File: config.mk
export PLATFORM = ihp-sg13g2
export DESIGN_NAME = ram_axi_bridge_flat
export DESIGN_NICKNAME = d
export VERILOG_FILES = /design/src/rtl/ram_axi_bridge_pkg.sv /design/src/rtl/ram_axi_bridge_if.sv /design/src/rtl/ram_axi_bridge_align.sv /design/src/rtl/ram_axi_bridge.sv /design/src/flat_wrapper.sv
export SDC_FILE = /design/constraint.sdc
export NUM_CORES = 1
export LEC_CHECK = 0
export BUFFER_PORTS_ARGS = -buffer_cell sg13g2_buf_2
export CAP_MARGIN = 5
export CORE_MARGIN = 35
export CORE_UTILIZATION = 36
export DETAILED_ROUTE_END_ITERATION = 10
export GPL_TIMING_DRIVEN = 0
export HOLD_SLACK_MARGIN = 0.15
export SYNTH_ARGS = -nofsm -noshare
export SYNTH_HDL_FRONTEND = slang
export SYNTH_SLANG_ARGS = --single-unit
File: constraint.sdc
create_clock -name clk -period 4.05 [get_ports clk]
set_input_delay 0.2025 -clock clk [delete_from_list [all_inputs] [get_ports clk]]
set_output_delay 0.2025 -clock clk [all_outputs]
set_load 0.005 [all_outputs]
File: src/rtl/ram_axi_bridge_pkg.sv
// Shared types and constants for the RAM-to-AXI bridge: widths, AXI size codes,
// FSM state encoding and the latched request payload.
package ram_axi_bridge_pkg;

    localparam int unsigned ADDR_W = 64;
    localparam int unsigned DATA_W = 64;
    localparam int unsigned STRB_W = DATA_W / 8;
    localparam int unsigned SIZE_W = 3;
    localparam int unsigned OFF_W  = 3;
    localparam int unsigned BSH_W  = OFF_W + 3;
    localparam int unsigned MASK_W = 16;
    localparam int unsigned CNT_W  = 4;

    localparam logic [SIZE_W-1:0] AXI_SIZE_1B = 3'd0;
    localparam logic [SIZE_W-1:0] AXI_SIZE_2B = 3'd1;
    localparam logic [SIZE_W-1:0] AXI_SIZE_4B = 3'd2;
    localparam logic [SIZE_W-1:0] AXI_SIZE_8B = 3'd3;

    typedef enum logic [2:0] {
        ST_IDLE = 3'd0,
        ST_AR   = 3'd1,
        ST_R    = 3'd2,
        ST_AW_W = 3'd3,
        ST_B    = 3'd4,
        ST_RESP = 3'd5
    } state_e;

    // Request as held for the duration of one transaction; write data/strobe lane-aligned.
    typedef struct packed {
        logic [ADDR_W-1:0] addr;
        logic [SIZE_W-1:0] size;
        logic [DATA_W-1:0] wdata;
        logic [STRB_W-1:0] wstrb;
    } req_t;

    // Byte count of an AXI size code; codes above 8 bytes saturate to a full beat.
    function automatic logic [CNT_W-1:0] size_bytes(input logic [SIZE_W-1:0] size);
        logic [CNT_W-1:0] n;
        case (size)
            AXI_SIZE_1B: n = CNT_W'(1);
            AXI_SIZE_2B: n = CNT_W'(2);
            AXI_SIZE_4B: n = CNT_W'(4);
            AXI_SIZE_8B: n = CNT_W'(8);
            default:     n = CNT_W'(8);
        endcase
        return n;
    endfunction

endpackage

File: src/rtl/ram_axi_bridge_if.sv
// Bus bundle for the bridge: simple RAM request port plus the five AXI channels.
interface ram_axi_bridge_if;
    import ram_axi_bridge_pkg::*;

    logic [ADDR_W-1:0] i_ram_addr;
    logic              i_ram_wen;
    logic              i_ram_valid;
    logic [DATA_W-1:0] i_ram_wdata;
    logic [SIZE_W-1:0] i_ram_size;
    logic              o_ram_ready;
    logic [DATA_W-1:0] o_ram_rdata;

    logic [ADDR_W-1:0] o_axi_awaddr;
    logic              o_axi_awvalid;
    logic              i_axi_awready;
    logic [SIZE_W-1:0] o_axi_awsize;

    logic [DATA_W-1:0] o_axi_wdata;
    logic [STRB_W-1:0] o_axi_wstrb;
    logic              o_axi_wvalid;
    logic              i_axi_wready;

    logic              i_axi_bvalid;
    logic              o_axi_bready;

    logic [ADDR_W-1:0] o_axi_araddr;
    logic              o_axi_arvalid;
    logic              i_axi_arready;
    logic [SIZE_W-1:0] o_axi_arsize;

    logic [DATA_W-1:0] i_axi_rdata;
    logic              i_axi_rvalid;
    logic              o_axi_rready;

    // Bridge side.
    modport master (
        input  i_ram_addr, i_ram_wen, i_ram_valid, i_ram_wdata, i_ram_size,
        output o_ram_ready, o_ram_rdata,
        output o_axi_awaddr, o_axi_awvalid, o_axi_awsize,
        input  i_axi_awready,
        output o_axi_wdata, o_axi_wstrb, o_axi_wvalid,
        input  i_axi_wready,
        input  i_axi_bvalid,
        output o_axi_bready,
        output o_axi_araddr, o_axi_arvalid, o_axi_arsize,
        input  i_axi_arready,
        input  i_axi_rdata, i_axi_rvalid,
        output o_axi_rready
    );

    // Requester plus AXI slave side.
    modport slave (
        output i_ram_addr, i_ram_wen, i_ram_valid, i_ram_wdata, i_ram_size,
        input  o_ram_ready, o_ram_rdata,
        input  o_axi_awaddr, o_axi_awvalid, o_axi_awsize,
        output i_axi_awready,
        input  o_axi_wdata, o_axi_wstrb, o_axi_wvalid,
        output i_axi_wready,
        output i_axi_bvalid,
        input  o_axi_bready,
        input  o_axi_araddr, o_axi_arvalid, o_axi_arsize,
        output i_axi_arready,
        output i_axi_rdata, i_axi_rvalid,
        input  o_axi_rready
    );

endinterface

File: src/rtl/ram_axi_bridge_align.sv
// Byte-lane steering between right-aligned RAM data and the 64-bit AXI beat.
module ram_axi_align
    import ram_axi_bridge_pkg::*;
(
    input  logic [OFF_W-1:0]  off_i,
    input  logic [SIZE_W-1:0] size_i,
    input  logic [DATA_W-1:0] wdata_i,
    input  logic [DATA_W-1:0] rdata_i,
    output logic [DATA_W-1:0] wdata_c_o,
    output logic [STRB_W-1:0] wstrb_c_o,
    output logic [DATA_W-1:0] rdata_c_o
);

    logic [BSH_W-1:0]  bit_sh;
    logic [MASK_W-1:0] mask;

    // Strobe is computed wide so an 8-byte mask survives before truncation to the beat.
    always_comb begin
        bit_sh    = {off_i, 3'b000};
        mask      = (MASK_W'(1) << size_bytes(size_i)) - MASK_W'(1);
        wdata_c_o = wdata_i << bit_sh;
        rdata_c_o = rdata_i >> bit_sh;
        wstrb_c_o = STRB_W'(mask << off_i);
    end

endmodule

File: src/rtl/ram_axi_bridge.sv
// Single-outstanding bridge from a valid/ready RAM request port to an AXI master;
// every bus-facing output comes straight from a flop.
module ram_axi_bridge
    import ram_axi_bridge_pkg::*;
(
    input  logic             clk,
    input  logic             rst,
    ram_axi_bridge_if.master bus
);

    state_e            state_q, state_d;
    req_t              req_q, req_d;
    logic              arvalid_q, arvalid_d;
    logic              rready_q, rready_d;
    logic              awvalid_q, awvalid_d;
    logic              wvalid_q, wvalid_d;
    logic              bready_q, bready_d;
    logic              ready_q, ready_d;
    logic [DATA_W-1:0] rdata_q, rdata_d;

    logic [OFF_W-1:0]  lane_off;
    logic [DATA_W-1:0] lane_wdata;
    logic [STRB_W-1:0] lane_wstrb;
    logic [DATA_W-1:0] lane_rdata;

    // Lanes follow the incoming request while idle and the frozen request otherwise.
    assign lane_off = (state_q == ST_IDLE) ? bus.i_ram_addr[OFF_W-1:0]
                                           : req_q.addr[OFF_W-1:0];

    ram_axi_align u_align (
        .off_i     (lane_off),
        .size_i    (bus.i_ram_size),
        .wdata_i   (bus.i_ram_wdata),
        .rdata_i   (bus.i_axi_rdata),
        .wdata_c_o (lane_wdata),
        .wstrb_c_o (lane_wstrb),
        .rdata_c_o (lane_rdata)
    );

    always_ff @(posedge clk) begin
        if (rst) begin
            state_q   <= ST_IDLE;
            req_q     <= '0;
            arvalid_q <= 1'b0;
            rready_q  <= 1'b0;
            awvalid_q <= 1'b0;
            wvalid_q  <= 1'b0;
            bready_q  <= 1'b0;
            ready_q   <= 1'b0;
            rdata_q   <= '0;
        end else begin
            state_q   <= state_d;
            req_q     <= req_d;
            arvalid_q <= arvalid_d;
            rready_q  <= rready_d;
            awvalid_q <= awvalid_d;
            wvalid_q  <= wvalid_d;
            bready_q  <= bready_d;
            ready_q   <= ready_d;
            rdata_q   <= rdata_d;
        end
    end

    // Next-state logic also produces the next value of every registered output.
    always_comb begin
        state_d   = state_q;
        req_d     = req_q;
        arvalid_d = 1'b0;
        rready_d  = 1'b0;
        awvalid_d = 1'b0;
        wvalid_d  = 1'b0;
        bready_d  = 1'b0;
        ready_d   = 1'b0;
        rdata_d   = rdata_q;

        case (state_q)
            ST_IDLE: begin
                if (bus.i_ram_valid) begin
                    req_d.addr  = bus.i_ram_addr;
                    req_d.size  = bus.i_ram_size;
                    req_d.wdata = lane_wdata;
                    req_d.wstrb = bus.i_ram_wen ? lane_wstrb : '0;
                    if (bus.i_ram_wen) begin
                        state_d   = ST_AW_W;
                        awvalid_d = 1'b1;
                        wvalid_d  = 1'b1;
                    end else begin
                        state_d   = ST_AR;
                        arvalid_d = 1'b1;
                    end
                end
            end

            ST_AR: begin
                arvalid_d = 1'b1;
                if (bus.i_axi_arready) begin
                    arvalid_d = 1'b0;
                    rready_d  = 1'b1;
                    state_d   = ST_R;
                end
            end

            ST_R: begin
                rready_d = 1'b1;
                if (bus.i_axi_rvalid) begin
                    rready_d = 1'b0;
                    rdata_d  = lane_rdata;
                    ready_d  = 1'b1;
                    state_d  = ST_RESP;
                end
            end

            // Address and data handshakes retire independently, in either order.
            ST_AW_W: begin
                awvalid_d = awvalid_q && !bus.i_axi_awready;
                wvalid_d  = wvalid_q && !bus.i_axi_wready;
                if (!awvalid_d && !wvalid_d) begin
                    bready_d = 1'b1;
                    state_d  = ST_B;
                end
            end

            ST_B: begin
                bready_d = 1'b1;
                if (bus.i_axi_bvalid) begin
                    bready_d = 1'b0;
                    ready_d  = 1'b1;
                    state_d  = ST_RESP;
                end
            end

            ST_RESP: state_d = ST_IDLE;

            default: state_d = ST_IDLE;
        endcase
    end

    assign bus.o_ram_ready   = ready_q;
    assign bus.o_ram_rdata   = rdata_q;
    assign bus.o_axi_araddr  = req_q.addr;
    assign bus.o_axi_arsize  = req_q.size;
    assign bus.o_axi_arvalid = arvalid_q;
    assign bus.o_axi_rready  = rready_q;
    assign bus.o_axi_awaddr  = req_q.addr;
    assign bus.o_axi_awsize  = req_q.size;
    assign bus.o_axi_awvalid = awvalid_q;
    assign bus.o_axi_wdata   = req_q.wdata;
    assign bus.o_axi_wstrb   = req_q.wstrb;
    assign bus.o_axi_wvalid  = wvalid_q;
    assign bus.o_axi_bready  = bready_q;

endmodule
File: src/flat_wrapper.sv
// flat-port wrapper written by rule: the top's interface ports become plain ports
module ram_axi_bridge_flat import ram_axi_bridge_pkg::*;
  (clk, rst, bus_i_ram_addr, bus_i_ram_wen, bus_i_ram_valid, bus_i_ram_wdata, bus_i_ram_size, bus_o_ram_ready, bus_o_ram_rdata, bus_o_axi_awaddr, bus_o_axi_awvalid, bus_o_axi_awsize, bus_i_axi_awready, bus_o_axi_wdata, bus_o_axi_wstrb, bus_o_axi_wvalid, bus_i_axi_wready, bus_i_axi_bvalid, bus_o_axi_bready, bus_o_axi_araddr, bus_o_axi_arvalid, bus_o_axi_arsize, bus_i_axi_arready, bus_i_axi_rdata, bus_i_axi_rvalid, bus_o_axi_rready);
  ram_axi_bridge_if bus_i ();
  input  logic clk;
  input  logic rst;
  input wire logic [$bits(bus_i.i_ram_addr)-1:0] bus_i_ram_addr;
  input wire logic [$bits(bus_i.i_ram_wen)-1:0] bus_i_ram_wen;
  input wire logic [$bits(bus_i.i_ram_valid)-1:0] bus_i_ram_valid;
  input wire logic [$bits(bus_i.i_ram_wdata)-1:0] bus_i_ram_wdata;
  input wire logic [$bits(bus_i.i_ram_size)-1:0] bus_i_ram_size;
  output wire logic [$bits(bus_i.o_ram_ready)-1:0] bus_o_ram_ready;
  output wire logic [$bits(bus_i.o_ram_rdata)-1:0] bus_o_ram_rdata;
  output wire logic [$bits(bus_i.o_axi_awaddr)-1:0] bus_o_axi_awaddr;
  output wire logic [$bits(bus_i.o_axi_awvalid)-1:0] bus_o_axi_awvalid;
  output wire logic [$bits(bus_i.o_axi_awsize)-1:0] bus_o_axi_awsize;
  input wire logic [$bits(bus_i.i_axi_awready)-1:0] bus_i_axi_awready;
  output wire logic [$bits(bus_i.o_axi_wdata)-1:0] bus_o_axi_wdata;
  output wire logic [$bits(bus_i.o_axi_wstrb)-1:0] bus_o_axi_wstrb;
  output wire logic [$bits(bus_i.o_axi_wvalid)-1:0] bus_o_axi_wvalid;
  input wire logic [$bits(bus_i.i_axi_wready)-1:0] bus_i_axi_wready;
  input wire logic [$bits(bus_i.i_axi_bvalid)-1:0] bus_i_axi_bvalid;
  output wire logic [$bits(bus_i.o_axi_bready)-1:0] bus_o_axi_bready;
  output wire logic [$bits(bus_i.o_axi_araddr)-1:0] bus_o_axi_araddr;
  output wire logic [$bits(bus_i.o_axi_arvalid)-1:0] bus_o_axi_arvalid;
  output wire logic [$bits(bus_i.o_axi_arsize)-1:0] bus_o_axi_arsize;
  input wire logic [$bits(bus_i.i_axi_arready)-1:0] bus_i_axi_arready;
  input wire logic [$bits(bus_i.i_axi_rdata)-1:0] bus_i_axi_rdata;
  input wire logic [$bits(bus_i.i_axi_rvalid)-1:0] bus_i_axi_rvalid;
  output wire logic [$bits(bus_i.o_axi_rready)-1:0] bus_o_axi_rready;
  assign bus_i.i_ram_addr = bus_i_ram_addr;
  assign bus_i.i_ram_wen = bus_i_ram_wen;
  assign bus_i.i_ram_valid = bus_i_ram_valid;
  assign bus_i.i_ram_wdata = bus_i_ram_wdata;
  assign bus_i.i_ram_size = bus_i_ram_size;
  assign bus_o_ram_ready = bus_i.o_ram_ready;
  assign bus_o_ram_rdata = bus_i.o_ram_rdata;
  assign bus_o_axi_awaddr = bus_i.o_axi_awaddr;
  assign bus_o_axi_awvalid = bus_i.o_axi_awvalid;
  assign bus_o_axi_awsize = bus_i.o_axi_awsize;
  assign bus_i.i_axi_awready = bus_i_axi_awready;
  assign bus_o_axi_wdata = bus_i.o_axi_wdata;
  assign bus_o_axi_wstrb = bus_i.o_axi_wstrb;
  assign bus_o_axi_wvalid = bus_i.o_axi_wvalid;
  assign bus_i.i_axi_wready = bus_i_axi_wready;
  assign bus_i.i_axi_bvalid = bus_i_axi_bvalid;
  assign bus_o_axi_bready = bus_i.o_axi_bready;
  assign bus_o_axi_araddr = bus_i.o_axi_araddr;
  assign bus_o_axi_arvalid = bus_i.o_axi_arvalid;
  assign bus_o_axi_arsize = bus_i.o_axi_arsize;
  assign bus_i.i_axi_arready = bus_i_axi_arready;
  assign bus_i.i_axi_rdata = bus_i_axi_rdata;
  assign bus_i.i_axi_rvalid = bus_i_axi_rvalid;
  assign bus_o_axi_rready = bus_i.o_axi_rready;
  ram_axi_bridge u_core (.clk(clk), .rst(rst), .bus(bus_i));
endmodule
# Word-level counts from Yosys, hierarchy flattened
# Index checks and enable logic that the tools add are counted.
[totals]
reg_bits = 212
in_bits = 204
out_inout_bits = 276
word_cells = 67
[classes]
n_addsub = 1
n_eq_ne = 11
n_shift = 4
mux = 27
n_reduce_logical = 12
[ops]
columns = ["op", "count"]
rows = [
  ["$shl A64 B6 Y64", 1],
  ["$shr A64 B6 Y64", 1],
  ["$mux W3", 6],
  ["$shl A1 B4 Y16 const A", 1],
  ["$shl A16 B3 Y8", 1],
  ["$sub A16 B2 Y16 const B", 1],
  ["$pmux W3 S5", 1],
  ["$pmux W1 S2", 6],
  ["$pmux W4 S3", 1],
  ["$mux W1", 11],
  ["$eq A3 B2 Y1 const B", 3],
  ["$mux W8", 1],
  ["$ne A2 B2 Y1 const B", 4],
  ["$eq A3 B1 Y1 const B", 2],
  ["$logic_not A3 Y1", 2],
  ["$reduce_and A5 Y1", 1],
  ["$logic_not A1 Y1", 4],
  ["$reduce_and A2 Y1", 2],
  ["$eq A3 B3 Y1 const B", 1],
  ["$logic_and A1 B1 Y1", 3],
  ["$mux W2", 1],
  ["$ne A2 B1 Y1 const B", 1],
]

# Logic depth before layout (Yosys ltp)
# Gate-level depths: netlist (run 1).
[depth]
word_depth = 6
depth_mapped = 11
ltp_nobuf = 6

# By module
# Synthesis (run 1) repeated with hierarchy kept, for this count alone.
[unflattened]
hier_cells = 1574
hier_area_um2 = 24601.9
[modules_own_cells]
columns = ["module", "instances", "cells_each", "area_each_um2", "seq_area_each_um2"]
rows = [
  ["ram_axi_bridge", 1, 1016, 18216.5, 10385.6],
  ["ram_axi_align", 1, 558, 6385.4, 0.0],
]

# Worst setup path after synthesis (run 1)
# Ideal clock, no wire load.
[synth_path]
path_type = "register to register"
start = "register u_core.state_q[2]"
end = "register u_core.rdata_q[24] (netlist: u_core.bus.o_ram_rdata[24])"
setup_ps = 138
arrival_ps = 1199
required_time_ps = 3912
slack_ps = 2712
path_stages_with_launch = 10
n_path_buf = 4
period_less_slack_ps = 1338
path_cell_list = "dfrbpq_1 buf_8 nor3_2 buf_8 mux2_1 buf_8 buf_8 nor3_2 a21oi_1 a221oi_1"
[synth_via]
elab_chain_cells = 3
elab_cells_between_ends = 5
cone_classes = "eq/ne (1); shift (1); mux (1); reduce/logical (2)"
[synth_rtl]
columns = ["item", "line", "rtl"]
rows = [
  ["start: declaration", "ram_axi_bridge.sv:11", "state_e state_q, state_d;"],
  ["start signal: assignment", "ram_axi_bridge.sv:52", "state_q <= state_d;"],
  ["$logic_not A3 Y1", "ram_axi_bridge.sv:27", "assign lane_off = (state_q == ST_IDLE) ? bus.i_ram_addr[OFF_W-1:0]"],
  ["$mux W3", "ram_axi_bridge.sv:27", ""],
  ["$shr A64 B6 Y64", "ram_axi_bridge_align.sv:22", "rdata_c_o = rdata_i >> bit_sh;"],
  ["end signal: assignment", "ram_axi_bridge.sv:60", "rdata_q <= rdata_d;"],
  ["end: declaration", "ram_axi_bridge.sv:19", "logic [DATA_W-1:0] rdata_q, rdata_d;"],
]
# Several ways; a longest one is shown, not always the timed one.
# A chain may end at the register's enable or synchronous reset.

# Worst setup path after layout (run 1)
[layout_path]
start = "register u_core.state_q[2]"
end = "register u_core.req_q, in the netlist u_core.bus.o_axi_wdata[51]"
[layout_via]
elab_chain_cells = 3
elab_cells_between_ends = 4
cone_classes = "shift (1); mux (1); reduce/logical (2)"
[layout_rtl]
columns = ["item", "line", "rtl"]
rows = [
  ["$logic_not A3 Y1 (*)", "ram_axi_bridge.sv:27, ram_axi_bridge.sv:76", ""],
  ["$mux W3", "ram_axi_bridge.sv:27", ""],
  ["$shl A64 B6 Y64", "ram_axi_bridge_align.sv:21", "wdata_c_o = wdata_i << bit_sh;"],
  ["end signal: assignment", "ram_axi_bridge.sv:53", "req_q <= req_d;"],
  ["end: declaration", "ram_axi_bridge.sv:12", "req_t req_q, req_d;"],
]
# Mark *: on every way between the ends. The rest lies on a longest branch, timed or not.

==> results of run 1 <==
cells by family (layout without fill, tap and decap cells):
logic type	Yosys count	after routing	share of synthesized area, %
AO/OA/AOI/OAI	354	354	15.8
other	1	212	0.0312
multiplexers	217	217	17.6
AND/OR/NAND/NOR	384	384	13.1
buffers and inverters	226	918	8.75
flip-flops	212	212	44.7
per-stage QoR:
| stage | power [W] | utilization (%) |
|---|---|---|
| 6_report | 0.00692 | 51.5 |
| 5_1_grt | 0.00715 | 51.5 |
| 4_1_cts | 0.00690 | 51.5 |
| 3_5_place_dp | 0.00510 | 47.0 |
| 3_3_place_gp | 0.00498 | 45.8 |
| 2_1_floorplan | 0.00428 | - |
placed cells by master (no fill, tap or decap), types with 87 or more instances in the layout:
cell type        n
dfrbpq_1       212
buf_2          497
dlygate4sd3_1   87
nor2_1          89
nand2_1        207
a21oi_1        149
mux2_1         209
tiehi          212
a22oi_1        147
buf_1          236
layer usage:
layer / wire length, microns / up-vias / global-route usage, %
Metal5: 37 / - / 0
Metal4: 5820 / 6 / 0.881
Metal2: 45200 / 6993 / 26.1
Metal3: 46000 / 639 / 19.7
Metal1: - / 6669 / -
what timing repair did:
action	4_1_cts	5_1_grt
hold buffers	87	0
endpoints found under the hold margin	93	0
setup endpoints to repair	0	0
final timing paths:
check	end	cells past startpoint	slack, ps
worst min register to register	u_core.bus.o_ram_rdata[7]	2	280
worst max-delay path	u_core.bus.o_axi_wdata[51]	13	1560
worst max register to register	u_core.bus.o_axi_wdata[51]	13	1560
worst min-delay path	u_core.bus.o_axi_wstrb[4]	3	190
state kept, by name, indices dropped and copies added, names as in the netlist:
name	cells
u_core.bus.o_axi_bready	1
u_core.bus.o_ram_rdata	64
u_core.bus.o_axi_wstrb	8
u_core.bus.o_axi_rready	1
u_core.bus.o_axi_araddr	64
u_core.state_q	3
u_core.bus.o_axi_wvalid	1
u_core.bus.o_axi_wdata	64
u_core.bus.o_ram_ready	1
u_core.bus.o_axi_awvalid	1
u_core.bus.o_axi_arsize	3
u_core.bus.o_axi_arvalid	1
power breakdown:
group,internal (W),total (W),switching [W]
combinational,0.000919,0.00199,0.00107
sequential,0.00311,0.00319,0.0000820
clock,0.00109,0.00175,0.000654
worst register-to-register path: stages (launching register included):
cell and delay, ps:
dfrbpq_1 180, buf_8 80, nor3_2 120, buf_8 120, mux2_1 120, buf_8 90, buf_1 310, buf_16 170
buf_1 270, buf_8 170, buf_1 310, mux2_1 240, a22oi_1 100, a21oi_1 90
cell type report:
type | count | area share, %
buffer | 194 | 5.70
clock buffer | 33 | 4.26
clock inverter | 1 | 0.0334
inverter | 32 | 0.534
multi-input combinational | 955 | 33.2
sequential | 212 | 31.9
tie | 212 | 4.72
timing repair buffer | 658 | 19.7
==> impl_metrics.csv, run 1 <==
group,metric,value,unit
floorplanning,core_area,63300,sq um
cts,tritoncts,"done",
route,vias,14307,
logic_synthesis,synth.most_common_cell,"dfrbpq_1",
worst_setup_path,crit_buf_inv,8,
timing,holdWs,193,ps
timing,tightest_slew,571,ps
place,io_buffers,468,
cells_and_area,drive_gt1_share,25.3,%
worst_setup_path,timing.rr.start,"u_core.state_q[2]",
timing,setup_viol,0,
worst_setup_path,worstSetupStartpoint,"u_core.state_q[2]",
power,p_leak,2140,nW
global_route,grt_usage,11.5,%
worst_setup_path,timing.critical_path.cells,"buf_8 > nor3_2 > buf_8 > mux2_1 > buf_8 > buf_1 > buf_16 > buf_1 > buf_8 > buf_1 > mux2_1 > a22oi_1 > a21oi_1",
cts,ctsResizeCount,0,
route,drt_wl_total,97000,microns
logic_synthesis,syn_area,23300,sq um
logic_synthesis,ys_seq_area_share,44.7,%
timing,fin_crit_sh,61.4,%
worst_setup_path,path_class,"reg -> reg",
timing,drv_fanout,0,
timing,slew_viol_final,0,
worst_setup_path,critPathMostFrequentCell,"buf_8",
floorplanning,dieArea,105000,sq um
timing,slew-limit-headroom,77.2,%
logic_synthesis,ys_top_cells_by_count,"dfrbpq_1 (212), mux2_1 (209), nand2_1 (207)",
place,placed_area,29800,sq um
cells_and_area,area.sequential,10400,sq um
logic_synthesis,netlist_top_cells_area,"dfrbpq_1 (45%), mux2_1 (16%), a22oi_1 (6.9%)",
place,dp.cells,2176,
cts,cts_buffer_depth,3,
logic_synthesis,ys.flop_type,"dfrbpq_1",
route,viasPerCell,6.23,
global_route,gr-total-overflow,0,
timing,clock_skew,17.1,ps
job,max-cap-violations,0,
cells_and_area,synthToLayoutAreaGrowth,40.2,%
cts,postCtsSetupBuffers,0,
floorplanning,rows,66,
global_route,grt_first_pass_wirelength,132000,microns
timing,min_period,2490,ps
timing,timing.fmax,402,MHz
logic_synthesis,synth_top_area_share,44.7,%
logic_synthesis,synth.distinct_cells,33,
worst_setup_path,end_kind,"register",
cts,root_buffer,"buf_8",
global_route,antenna_found_initial,0,
worst_setup_path,worstPathRequired,4230,ps
place,pre_cts_slack,1500,ps
route,ant_nets,0,
cts,insertion_delay,320,ps
logic_synthesis,ys_seq_elements,212,
power,max-vdd-ir-drop,5.67,mV
floorplanning,fp.dieW,324,microns
cts,cts.sinks,212,
power,p_per_area,212,nW/um^2
route,drtIter0Drc,1103,
timing,finalSetupTns,0,ps
worst_hold_path,hold_start,"bus_i_ram_wen",
logic_synthesis,synth_area_per_cell,16.7,sq um
cells_and_area,final_cell_area,32600,sq um
timing,hold_viol,0,
cells_and_area,diodes,0,
timing,rsz0062_at_grt,"false",
logic_synthesis,synth_cells,1394,
worst_setup_path,cp.arrival,2670,ps
route,dr.pass1.iters,5,
global_route,grt_max_degree,9,
floorplanning,io_pins,480,
cts,numCtsBuffers,32,
worst_setup_path,crit_family,"buffers and inverters",
cells_and_area,fin_nets,2501,
worst_setup_path,start_kind,"register",
route,remaining_drc_errors,0,
worst_setup_path,cp_max_fo,8,
route,wl_per_cell,42.3,microns
floorplanning,start_util,36.7,%
logic_synthesis,yosys.area.top_type,"dfrbpq_1",
floorplanning,die_y,324,microns
worst_setup_path,cp_slowest_cell,"buf_1",
logic_synthesis,yosys_warnings,1,
floorplanning,nWellTaps,0,
place,gp_congestion,0.623,
worst_hold_path,min_path_type,"in -> reg",
cells_and_area,multi_input_area,10800,sq um
cts,cts_htree_levels,2,
place,dp_hpwl,81400,microns
worst_setup_path,cp_slowest_stage_delay,310,ps
global_route,grt_pass1_vias,14360,
status,status,"completed",
cts,clk_pin_slew_worst_paths,30,ps
timing,fin_ws,1560,ps
cells_and_area,stdcell_count,2297,
cells_and_area,n_fill_cell,3627,
Power figures use the tool's default switching activity.
==> run 2: changes to the inputs <==
ABC_AREA = 1   (was not set)
clock period = 2.1 ns   (was 4.05 ns; I/O delays follow)
==> impl_metrics.csv, run 2 <==
group,metric,value,unit
status,status,"completed",
route,drt_wl_total,95800,microns
cts,clk_pin_slew_worst_paths,30,ps
cells_and_area,drive_gt1_share,23.2,%
timing,slew_viol_final,0,
cells_and_area,fin_util,53.5,%
floorplanning,die_y,321,microns
logic_synthesis,synth_cells,1719,
power,comb_power_share,45.6,%
route,vias,15397,
timing,fin_crit_sh,95.5,%
global_route,grt_max_degree,9,
floorplanning,io_pins,480,
global_route,grt_use_metal4,0.769,%
worst_setup_path,crit_buf_inv,7,
logic_synthesis,synth_area_per_cell,13.2,sq um
cts,root_buffer,"buf_8",
worst_setup_path,regToRegSetupSlack,90,ps
place,gp_congestion,0.640,
logic_synthesis,synth.distinct_cells,28,
cells_and_area,stdcell_count,2694,
worst_setup_path,cp.arrival,2190,ps
worst_setup_path,cp_slowest_cell,"buf_1",
place,placed_area,29500,sq um
worst_setup_path,path_class,"reg -> reg",
power,switching_share,37.2,%
logic_synthesis,ys.flop_type,"dfrbpq_1",
global_route,gr-total-overflow,0,
global_route,use_metal3,20.0,%
place,io_buffers,478,
floorplanning,rows,65,
worst_setup_path,end_kind,"register",
power,p_leak,1980,nW
global_route,grt_use_metal2,26.3,%
worst_setup_path,timing.critical_path.cells,"buf_8 > inv_1 > nand2_2 > nand2_1 > o21ai_1 > buf_1 > nor2_1 > buf_2 > buf_1 > buf_2 > buf_1 > nand2_1 > nor2b_1 > nor2_1",
global_route,grt_first_pass_wirelength,131000,microns
power,p_total,0.0193,W
cells_and_area,mostFrequentLayoutCell,"buf_2",
cts,tritoncts,"done",
cts,numCtsBuffers,32,
worst_setup_path,start_kind,"register",
timing,hold_viol,0,
worst_setup_path,r2r_end,"u_core.bus.o_ram_rdata[15]",
route,drtIter0Drc,1212,
power,max-vdd-ir-drop,24.6,mV
logic_synthesis,synth_top_area_share,45.7,%
worst_setup_path,timing.rr.start,"u_core.state_q[0]",
global_route,antenna_found_initial,0,
cells_and_area,diodes,0,
cts,cts_buffer_depth,3,
logic_synthesis,ys_top_cells_by_count,"nand2_1 (393), a21oi_1 (229), dfrbpq_1 (212)",
power,internal-power,0.0121,W
cts,cts.sinks,212,
power,share_seq_of_total_power,37.1,%
global_route,grt_usage,11.6,%
worst_hold_path,whs_endpoint,"u_core.bus.o_axi_wdata[33]",
power,switching_power,0.00718,W
timing,drv_fanout,0,
cells_and_area,fin_nets,2898,
job,max-cap-violations,0,
worst_setup_path,reg2reg_depth,14,
floorplanning,nWellTaps,0,
global_route,grt_pass1_vias,15336,
logic_synthesis,ys_seq_elements,212,
timing,tightest_slew,335,ps
timing,min_period,2010,ps
power,p_clk_share,17.3,%
cells_and_area,synthToLayoutAreaGrowth,45.3,%
route,wl_per_cell,35.6,microns
cells_and_area,final_cell_area,33000,sq um
place,dp.cells,2528,
worst_setup_path,critPathMostFrequentCell,"buf_1",
worst_setup_path,worstPathRequired,2290,ps
worst_setup_path,cp_max_fo,8,
route,dr.pass1.iters,5,
place,dp_hpwl,80400,microns
timing,clock_skew,20.2,ps
logic_synthesis,yosys_warnings,1,
timing,setup_viol,0,
logic_synthesis,netlist_top_cells_area,"dfrbpq_1 (46%), nand2_1 (13%), a21oi_1 (9.1%)",
floorplanning,start_util,36.8,%
worst_setup_path,cp_slowest_stage_delay,200,ps
worst_setup_path,crit_family,"buffers and inverters",
timing,timing.fmax,498,MHz
worst_hold_path,hold_depth,5,
cells_and_area,layout_common_cells,"buf_2 (535), nand2_1 (392), buf_1 (237), a21oi_1 (226)",
timing,slew-limit-headroom,86.6,%
floorplanning,core_area,61700,sq um
global_route,busiest_layer,"Metal2",
worst_hold_path,min_path_type,"in -> reg",
cts,insertion_delay,320,ps
logic_synthesis,syn_area,22700,sq um
floorplanning,dieArea,103000,sq um
logic_synthesis,yosys.area.top_type,"dfrbpq_1",
route,viasPerCell,5.72,
timing,rsz0062_at_grt,"false",
logic_synthesis,synth.most_common_cell,"nand2_1",
route,remaining_drc_errors,0,
route,ant_nets,0,
logic_synthesis,ys_seq_area_share,45.7,%
floorplanning,fp.dieW,321,microns
worst_hold_path,hold_start,"bus_i_ram_wdata[9]",
power,p_per_area,584,nW/um^2
cts,cts_htree_levels,2,
==> run 2: changes by cell type in the layout (fill, tap and decap cells not counted), moves of 8 or more <==
cell,delta
mux2_1,-209
a221oi_1,-30
inv_1,+117
buf_2,+38
nor2b_1,+13
nand3_1,+83
nor2_1,+34
a21oi_1,+77
dlygate4sd3_1,+35
nand2b_1,+13
nand2_1,+185
mux4_1,-8
o21ai_1,+147
a22oi_1,-95
==> run 2: cells by family (layout without fill, tap and decap cells) <==
kind of cell,count (synthesis),in the layout,synth area share (%)
other,1,212,0.0319
flip-flops,212,212,45.7
AND/OR/NAND/NOR,710,710,24.6
buffers and inverters,346,1110,11.3
AO/OA/AOI/OAI,450,450,18.4
==> run 2: power groups by stage <==
stage	Sequential, W	Combinational (W)	Clock [W]
after global placement	0.00716	0.00763	0
after floorplan	0.00710	0.00445	0
final	0.00716	0.00879	0.00334
after detailed placement	0.00719	0.00822	0
after global routing	0.00723	0.00955	0.00351
after CTS	0.00715	0.00849	0.00335
==> run 2: layout make-up <==
| type | instances | area [sq um] |
|---|---|---|
| fillers | 3635 | 28700 |
| flip-flops and latches | 212 | 10400 |
| multi-input cells | 1160 | 9800 |
| repair buffers | 730 | 7340 |
| plain buffers | 191 | 1690 |
| tie cells | 212 | 1540 |
| clock buffers | 33 | 1390 |
| inverters | 155 | 869 |
| clock inverters | 1 | 10.9 |
==> run 2: worst max-delay path by stage <==
stage	endpoint	start	depth (start not counted)	slack (ps)
after global routing	u_core.bus.o_ram_rdata[29]	u_core.state_q[2]	14	0.9
after detailed placement	u_core.bus.o_ram_rdata[24]	u_core.state_q[2]	14	-370
after CTS	u_core.bus.o_axi_wdata[50]	u_core.state_q[0]	16	2
final	u_core.bus.o_ram_rdata[15]	u_core.state_q[0]	14	90
after global placement	u_core.bus.o_axi_wdata[52]	u_core.state_q[0]	13	310
after floorplan	u_core.bus.o_axi_wdata[38]	u_core.state_q[0]	12	820
==> run 2: what timing repair did <==
| item | 4_1_cts | 5_1_grt |
|---|---|---|
| hold buffers | 121 | 1 |
| hold endpoints to repair | 139 | 1 |
| resized for setup | 9 | 21 |
| pin swaps | 3 | 3 |
| setup endpoints to repair | 79 | 90 |
| setup buffers | 4 | 6 |
==> run 2: worst reg2reg max path, delay by kind of cell (launching register included) <==
| family | cells | stage delay, ps |
|---|---|---|
| flops | 1 | 180 |
| compound gates | 1 | 60 |
| simple gates | 6 | 630 |
| buf+inv | 7 | 1030 |
==> run 2: per-layer routing <==
metal | up-vias | wire [microns]
Metal4 | 13 | 6160
Metal3 | 704 | 46300
Metal2 | 7247 | 43300
Metal5 | - | 87
Metal1 | 7433 | -
==> run 2: stage by stage <==
step	setup slack (ps)	setup TNS [ps]	hold WS [ps]
after floorplan	825	0	204
after global placement	311	0	272
after detailed placement	-373	-13420	274
after CTS	2.18	0	152
after global routing	0.857	0	170
final	93.7	0	161
==> run 3: changes to the inputs <==
ABC_AREA = not set   (was 1)
==> impl_metrics.csv, run 3 (same netlist as run 1, synthesis figures left out) <==
group,metric,value,unit
cts,clk_pin_slew_worst_paths,30,ps
route,remaining_drc_errors,0,
place,dp_hpwl,81400,microns
floorplanning,nWellTaps,0,
cts,cts_htree_levels,2,
worst_setup_path,regToRegSetupSlack,110,ps
global_route,grt_pass1_vias,14669,
cells_and_area,mostFrequentLayoutCell,"buf_2",
cts,cts_buffer_depth,3,
job,max-cap-violations,0,
worst_setup_path,cp.arrival,2190,ps
worst_setup_path,path_class,"reg -> reg",
power,p_total,0.0135,W
route,viasPerCell,6.19,
place,dp.cells,2176,
cells_and_area,synthToLayoutAreaGrowth,45.6,%
timing,tightest_slew,557,ps
status,status,"completed",
route,drtIter0Drc,1156,
global_route,grt_usage,11.8,%
timing,fin_crit_sh,94.5,%
worst_setup_path,end_kind,"register",
worst_setup_path,worstPathRequired,2300,ps
power,p_per_area,398,nW/um^2
cells_and_area,stdcell_count,2372,
floorplanning,dieArea,105000,sq um
power,max-vdd-ir-drop,10.6,mV
timing,clock_skew,17.8,ps
timing,drv_fanout,0,
worst_hold_path,min_path_type,"in -> reg",
place,gp_congestion,0.623,
cells_and_area,layout_common_cells,"buf_2 (507), buf_1 (228), dfrbpq_1 (212), tiehi (212), mux2_1 (209)",
cts,tritoncts,"done",
cts,insertion_delay,320,ps
timing,setup_viol,0,
route,ant_nets,0,
cts,root_buffer,"buf_8",
cells_and_area,fin_nets,2576,
floorplanning,die_y,324,microns
timing,rsz0062_at_grt,"false",
timing,hold_viol,0,
route,vias,14684,
floorplanning,io_pins,480,
timing,slew_viol_final,0,
global_route,gr-total-overflow,0,
place,io_buffers,468,
floorplanning,rows,66,
worst_setup_path,start_kind,"register",
cts,numCtsBuffers,32,
timing,timing.fmax,504,MHz
floorplanning,start_util,36.7,%
route,wl_per_cell,41.9,microns
cts,cts.sinks,212,
floorplanning,core_area,63300,sq um
route,drt_wl_total,99400,microns
cells_and_area,drive_gt1_share,25.2,%
worst_setup_path,cp_max_fo,8,
power,p_leak,2100,nW
global_route,grt_first_pass_wirelength,135000,microns
cells_and_area,diodes,0,
floorplanning,fp.dieW,324,microns
route,dr.pass1.iters,5,
timing,min_period,1990,ps
global_route,antenna_found_initial,0,
global_route,grt_max_degree,9,
cells_and_area,n_fill_cell,3518,
timing,slew-limit-headroom,77.8,%
run 3: final timing paths:
| path | cells past startpoint | end | from |
|---|---|---|---|
| max reg2reg | 12 | u_core.bus.o_ram_rdata[7] | u_core.state_q[2] |
| min | 5 | u_core.bus.o_ram_rdata[1] | bus_i_axi_rdata[1] |
| max | 12 | u_core.bus.o_ram_rdata[7] | u_core.state_q[2] |
| min reg2reg | 2 | u_core.bus.o_ram_rdata[2] | u_core.bus.o_ram_rdata[2] |
run 3: through the flow:
step / setup TNS, ps / utilization [%] / instance area [sq um] / setup WS, ps / hold WS (ps)
detailed placement: -5880 / 47.0 / 29800 / -353 / 272
global placement: 0 / 45.8 / 29000 / 481 / 270
global route: 0 / 53.4 / 33900 / 10.9 / 159
CTS: 0 / 53.2 / 33700 / 4.27 / 150
floorplan: 0 / - / 24800 / 762 / 211
finish: 0 / 53.4 / 33900 / 115 / 172
run 3: timing repair:
item	in CTS	in global routing
hold buffers	155	0
hold endpoints to repair	156	0
setup buffers	1	6
pin swaps	1	4
gates resized for setup	6	7
setup endpoints to repair	56	52
run 3: routing by layer:
metal   GRT usage [%]  wire length, microns
Metal2           27.4                 47400
Metal3           19.7                 46100
Metal4          0.723                  5750
Metal5              0                    46
run 3: report_power, final:
group	internal, W	total (W)	switching, W
clock network	0.00211	0.00337	0.00127
registers	0.00599	0.00615	0.000158
logic	0.00186	0.00397	0.00210
total	0.00996	0.0135	0.00353
run 3: layout make-up:
class	instances	area, sq um	area share, %
Multi-Input combinational cell	955	10800	32.0
Sequential cell	212	10400	30.7
Timing Repair Buffer	733	7670	22.6
Buffer	194	1860	5.49
Tie cell	212	1540	4.54
Clock buffer	33	1390	4.10
Inverter	32	174	0.514
Clock inverter	1	10.9	0.0322
run 3: worst max-delay path, cell delays in order, from the launching register on:
cell and delay (ps):
dfrbpq_1 180, buf_8 80, nor3_2 120, buf_8 120, mux2_1 100, buf_2 120, buf_8 100, buf_1 240
buf_4 200, buf_1 180, mux4_1 250, a22oi_1 120, nand2_1 60
